==> src/rtl/jttrack_sndlatch.sv <==
// jttrack_sndlatch
// Sound-side receiver for the main-to-sound command path. Bytes written by
// the main CPU are queued in a small FIFO so back-to-back commands survive
// while the sound CPU is stalled. Main CPU interrupt requests become a
// pending interrupt for the sound CPU.
//
// Parameters:
//   AW       FIFO address width, depth = 2**AW entries
//   IRQ_HOLD 1: interrupt stays pending until the FIFO is empty
//            0: interrupt clears on irq_ack
//
// Ports:
//   clk        system clock
//   rst_n      asynchronous active-low reset
//   main_dout  main CPU data bus, captured on a m2s_data rising edge
//   m2s_data   main CPU latch-write strobe (level)
//   m2s_irq    main CPU interrupt request (level)
//   snd_rd     sound CPU latch-read strobe (level), pops on its falling edge
//   irq_ack    sound CPU interrupt acknowledge (single-clk pulse)
//   snd_dout   registered FIFO head byte
//   snd_irqn   interrupt to sound CPU, active low
//   empty      FIFO empty
//   full       FIFO full
//   ovf        sticky overflow flag, cleared only by reset
module jttrack_sndlatch #(
    parameter int AW       = 2,
    parameter int IRQ_HOLD = 0
) (
    input  logic       clk,
    input  logic       rst_n,
    input  logic [7:0] main_dout,
    input  logic       m2s_data,
    input  logic       m2s_irq,
    input  logic       snd_rd,
    input  logic       irq_ack,
    output logic [7:0] snd_dout,
    output logic       snd_irqn,
    output logic       empty,
    output logic       full,
    output logic       ovf
);

    localparam logic [AW:0] FULL_CNT = {1'b1, {AW{1'b0}}};

    typedef enum logic {
        IDLE,
        PEND
    } irq_state_t;

    logic          data_q;
    logic          irq_q;
    logic          rd_q;
    logic          push_edge;
    logic          irq_edge;
    logic          pop_edge;
    logic          push_ok;
    logic          pop_ok;
    logic [AW-1:0] wr_ptr;
    logic [AW-1:0] rd_ptr;
    logic [AW:0]   count;
    logic [AW:0]   count_next;
    logic          empty_next;
    logic [7:0]    mem [0:(1<<AW)-1];
    irq_state_t    state;
    irq_state_t    state_next;

    // Previous-cycle copies of the strobes for edge detection
    always_ff @(posedge clk or negedge rst_n) begin
        if (!rst_n) begin
            data_q <= 1'b0;
            irq_q  <= 1'b0;
            rd_q   <= 1'b0;
        end else begin
            data_q <= m2s_data;
            irq_q  <= m2s_irq;
            rd_q   <= snd_rd;
        end
    end

    assign push_edge = m2s_data & ~data_q;
    assign irq_edge  = m2s_irq & ~irq_q;
    // Pop at the end of the read so snd_dout is stable for the whole access
    assign pop_edge  = ~snd_rd & rd_q;

    assign pop_ok  = pop_edge & ~empty;
    // A pop in the same clock frees a slot, so a push while full is accepted
    assign push_ok = push_edge & (~full | pop_ok);

    always_comb begin
        count_next = count;
        case ({push_ok, pop_ok})
            2'b10:   count_next = count + (AW+1)'(1);
            2'b01:   count_next = count - (AW+1)'(1);
            default: count_next = count;
        endcase
    end

    assign empty_next = (count_next == '0);

    // Pointers, occupancy and flags
    always_ff @(posedge clk or negedge rst_n) begin
        if (!rst_n) begin
            wr_ptr <= '0;
            rd_ptr <= '0;
            count  <= '0;
            empty  <= 1'b1;
            full   <= 1'b0;
            ovf    <= 1'b0;
        end else begin
            if (push_ok) begin
                wr_ptr <= wr_ptr + AW'(1);
            end
            if (pop_ok) begin
                rd_ptr <= rd_ptr + AW'(1);
            end
            count <= count_next;
            empty <= empty_next;
            full  <= (count_next == FULL_CNT);
            if (push_edge && !push_ok) begin
                ovf <= 1'b1;
            end
        end
    end

    // Storage is not reset; stale entries are unreachable once pointers clear
    always_ff @(posedge clk) begin
        if (push_ok) begin
            mem[wr_ptr] <= main_dout;
        end
    end

    // Head byte follows mem[rd_ptr] one clock late; frozen while empty so the
    // last popped value remains visible
    always_ff @(posedge clk or negedge rst_n) begin
        if (!rst_n) begin
            snd_dout <= 8'h00;
        end else if (!empty) begin
            snd_dout <= mem[rd_ptr];
        end
    end

    always_ff @(posedge clk or negedge rst_n) begin
        if (!rst_n) begin
            state <= IDLE;
        end else begin
            state <= state_next;
        end
    end

    // A new request in the acknowledge cycle keeps the interrupt pending
    always_comb begin
        state_next = state;
        snd_irqn   = 1'b1;
        case (state)
            IDLE: begin
                if (irq_edge) begin
                    state_next = PEND;
                end
            end
            PEND: begin
                snd_irqn = 1'b0;
                if (!irq_edge && irq_ack) begin
                    if (IRQ_HOLD == 0 || empty || empty_next) begin
                        state_next = IDLE;
                    end
                end
            end
            default: state_next = IDLE;
        endcase
    end

endmodule

==> config.mk <==
export PLATFORM = ihp-sg13g2
export DESIGN_NAME = jttrack_sndlatch
export DESIGN_NICKNAME = d
export VERILOG_FILES = /design/src/rtl/jttrack_sndlatch.sv
export SDC_FILE = /design/constraint.sdc
export NUM_CORES = 1
export LEC_CHECK = 0
export BUFFER_PORTS_ARGS = -buffer_cell sg13g2_buf_2
export CAP_MARGIN = 20
export CORE_UTILIZATION = 59
export CTS_BUF_LIST = sg13g2_buf_8
export DETAILED_ROUTE_END_ITERATION = 6
export PLACE_DENSITY = 0.83
export SETUP_SLACK_MARGIN = 0.5
export SKIP_CTS_REPAIR_TIMING = 1
export SYNTH_ARGS = -nofsm -noshare
export SYNTH_HDL_FRONTEND = slang
export SYNTH_SLANG_ARGS = --single-unit
export TNS_END_PERCENT = 5
==> constraint.sdc <==
create_clock -name clk -period 1.3 [get_ports clk]
set_input_delay 0.195 -clock clk [delete_from_list [all_inputs] [get_ports clk]]
set_output_delay 0.195 -clock clk [all_outputs]
set_load 0.03 [all_outputs]
==> out/qor.yml <==
firstDrtPassIters: 4
start_util_pct: 60.8
taps: 0
max_freq_mhz: 955
grt.overflow.total: 0
final_cells: 237
cts_tree: "built"
r2r_start: "rd_ptr[0]"
grt_util_metal3_pct: 8.88
antenna_found_initial: 0
grtUsagemetal2_pct: 16.7
layout_min_cycle_time_ns: 1.05
dp.cells: 213
cp_data_arrival_time_ns: 1.10
hold_violations: 0
area_growth_pct: 17.9
finalClockSkew_ns: 0.00214
detail-route-antenna-nets: 0
cp_max_fo: 8
grt_setup_unrepaired: "true"
p_leak_nw: 162
htree_levels: 3
path_clk_slew_ns: 0.03
mostFrequentLayoutCell: "dfrbpq_1"
clockBufferDepth: 2
grt_use_total_pct: 6.18
gp_congestion: 0.455
die-area_sq_um: 14500
cp_data_required_time_ns: 1.35
cp_top_family: "flip-flops"
ios: 26
path_cells: "buf_8 -> mux4_1 -> mux2_2"
core_sq_um: 7070
r2r_slack_ns: 0.25
drv_slew: 0
worstRegToRegCells: 3
final_nets: 246
worst_slew_pin_slew_ns: 0.348
slowest_delay_ns: 0.40
die_w_um: 120
antenna_cells: 0
startpoint_type: "register"
synth_compound_area_share_pct: 1.43
crit_type: "reg2reg"
relSlewSlack_pct: 86.1
finalSetupViolations: 0
synthXorXnorAreaFrac_pct: 2.36
insertion_delay_ns: 0.17
cts_root_buf: "buf_8"
hp-class: "in2reg"
ys_types: 28
via_per_inst: 6.00
holdPathEnd: "rd_q"
place.detailed.hpwl_um: 4720
whs_ns: 0.117
synth-warning-count: 1
startpoint: "rd_ptr[0]"
grt_pass1_vias: 1437
wl_um: 6400
drc_errors: 0
netlist_area_sq_um: 4300
slowest_stage: "dfrbpq_1"
syn_area_per_cell_sq_um: 27.9
cts.sink_count: 54
outcome: "completed"
synth_mux_area_share_pct: 25.2
drt-initial-drc-count: 57
synth_simple_gate_area_share_pct: 5.79
path_buf_inv: 1
vias: 1421
fp-row-count: 22
peakVddDrop_mv: 8.35
drv_fanout: 0
grt-busiest-layer: "Metal2"
metal4_usage_pct: 0.0990
wire_per_inst_um: 27.0
endpoint_kind: "register"
power_density_nw_per_um2: 1240
synth-seq-cells: 54
hold_path_depth: 1
grt_max_degree: 9
synth_comb_area_leader: "multiplexers"
cts_buffers: 9
worstHoldStart: "snd_rd"
grt_pass1_wl_um: 9470
post-route-period-util_pct: 80.5
mostFrequentLayoutCells: "dfrbpq_1 (53), mux2_1 (34), tiehi (32)"
netlist_instances: 154
tns_ns: 0
seq_area_frac_synth_pct: 61.6
numPortBuffers: 25
layout-drive-gt1-share_pct: 22.8
fp.dieH_um: 120
r2r-end: "snd_dout[1]"
cap_violations: 0
==> power by group <==
part / internal (W) / switching (W)
sequential: 0.00333 / 0.000387
clock: 0.000526 / 0.000396
combinational: 0.00106 / 0.000582
==> per-stage QoR <==
step	utilization [%]	total power [W]	instance area, sq um	setup slack (ns)
final	71.7	0.00629	5070	0.253
after global placement	66.7	0.00525	4710	0.150
after floorplan	-	0.00495	4520	0.247
after detailed placement	66.7	0.00534	4710	0.114
after global routing	71.7	0.00655	5070	0.146
after CTS	70.2	0.00628	4960	0.160
==> cells in the mapped netlist <==
library cell / count / area, sq um
mux2_1: 34 / 617
buf_16: 1 / 45.4
nand4_1: 2 / 21.8
xnor2_1: 4 / 58.1
nand3_1: 3 / 27.2
buf_2: 1 / 9.07
mux4_1: 8 / 305
nor2b_1: 3 / 27.2
or3_1: 1 / 12.7
a21oi_2: 1 / 14.5
buf_1: 1 / 7.26
nand2_2: 1 / 10.9
nand2b_2: 1 / 14.5
dfrbpq_1: 54 / 2650
mux2_2: 8 / 160
a22oi_1: 1 / 10.8
tiehi: 1 / 7.26
buf_8: 1 / 23.6
o21ai_1: 4 / 36.3
nor2_1: 3 / 21.8
inv_1: 4 / 21.8
nand2b_1: 3 / 27.2
nand3b_1: 4 / 50.8
nand2_1: 1 / 7.26
buf_4: 3 / 43.5
and2_1: 2 / 18.1
xor2_1: 3 / 43.5
nor3_1: 1 / 9.07
==> kinds of logic (layout without fill, tap and decap cells) <==
logic type | after synthesis | after routing
flip-flops | 54 | 54
multiplexers | 50 | 50
other | 1 | 32
AND/OR/NAND/NOR | 25 | 25
XOR/XNOR | 7 | 7
buffers and inverters | 11 | 63
AO/OA/AOI/OAI | 6 | 6
==> how the worst max path moves through the flow <==
stage / slack (ns) / to / cells after the start
finish: 0.25 / snd_dout[1] / 3
global route: 0.15 / mem[3][6] / 5
CTS: 0.16 / mem[1][6] / 4
detailed placement: 0.11 / mem[1][6] / 5
global placement: 0.15 / mem[1][2] / 5
floorplan: 0.25 / mem[1][0] / 7
==> routing by layer <==
layer	up-vias	wire [um]
Metal1	736	-
Metal2	660	3650
Metal3	25	2570
Metal4	0	175
Metal5	-	0
==> final cells by class <==
type                       instances  area, sq um
clock inverter                     7         38.1
fill                             297         2000
multi-input combinational         88         1500
tie                               32          232
timing repair buffer              43          419
sequential                        54         2650
inverter                           4         21.8
clock buffer                       9          212
==> registers in the layout (all words and copies together) (netlist names) <==
| signal | cells |
|---|---|
| ovf | 1 |
| full | 1 |
| state | 1 |
| empty | 1 |
| count | 3 |
| wr_ptr | 2 |
| mem | 32 |
| rd_ptr | 2 |
| snd_dout | 8 |
| rd_q | 1 |
| data_q | 1 |
| irq_q | 1 |
Note: power is estimated with default switching activity, not from simulation.
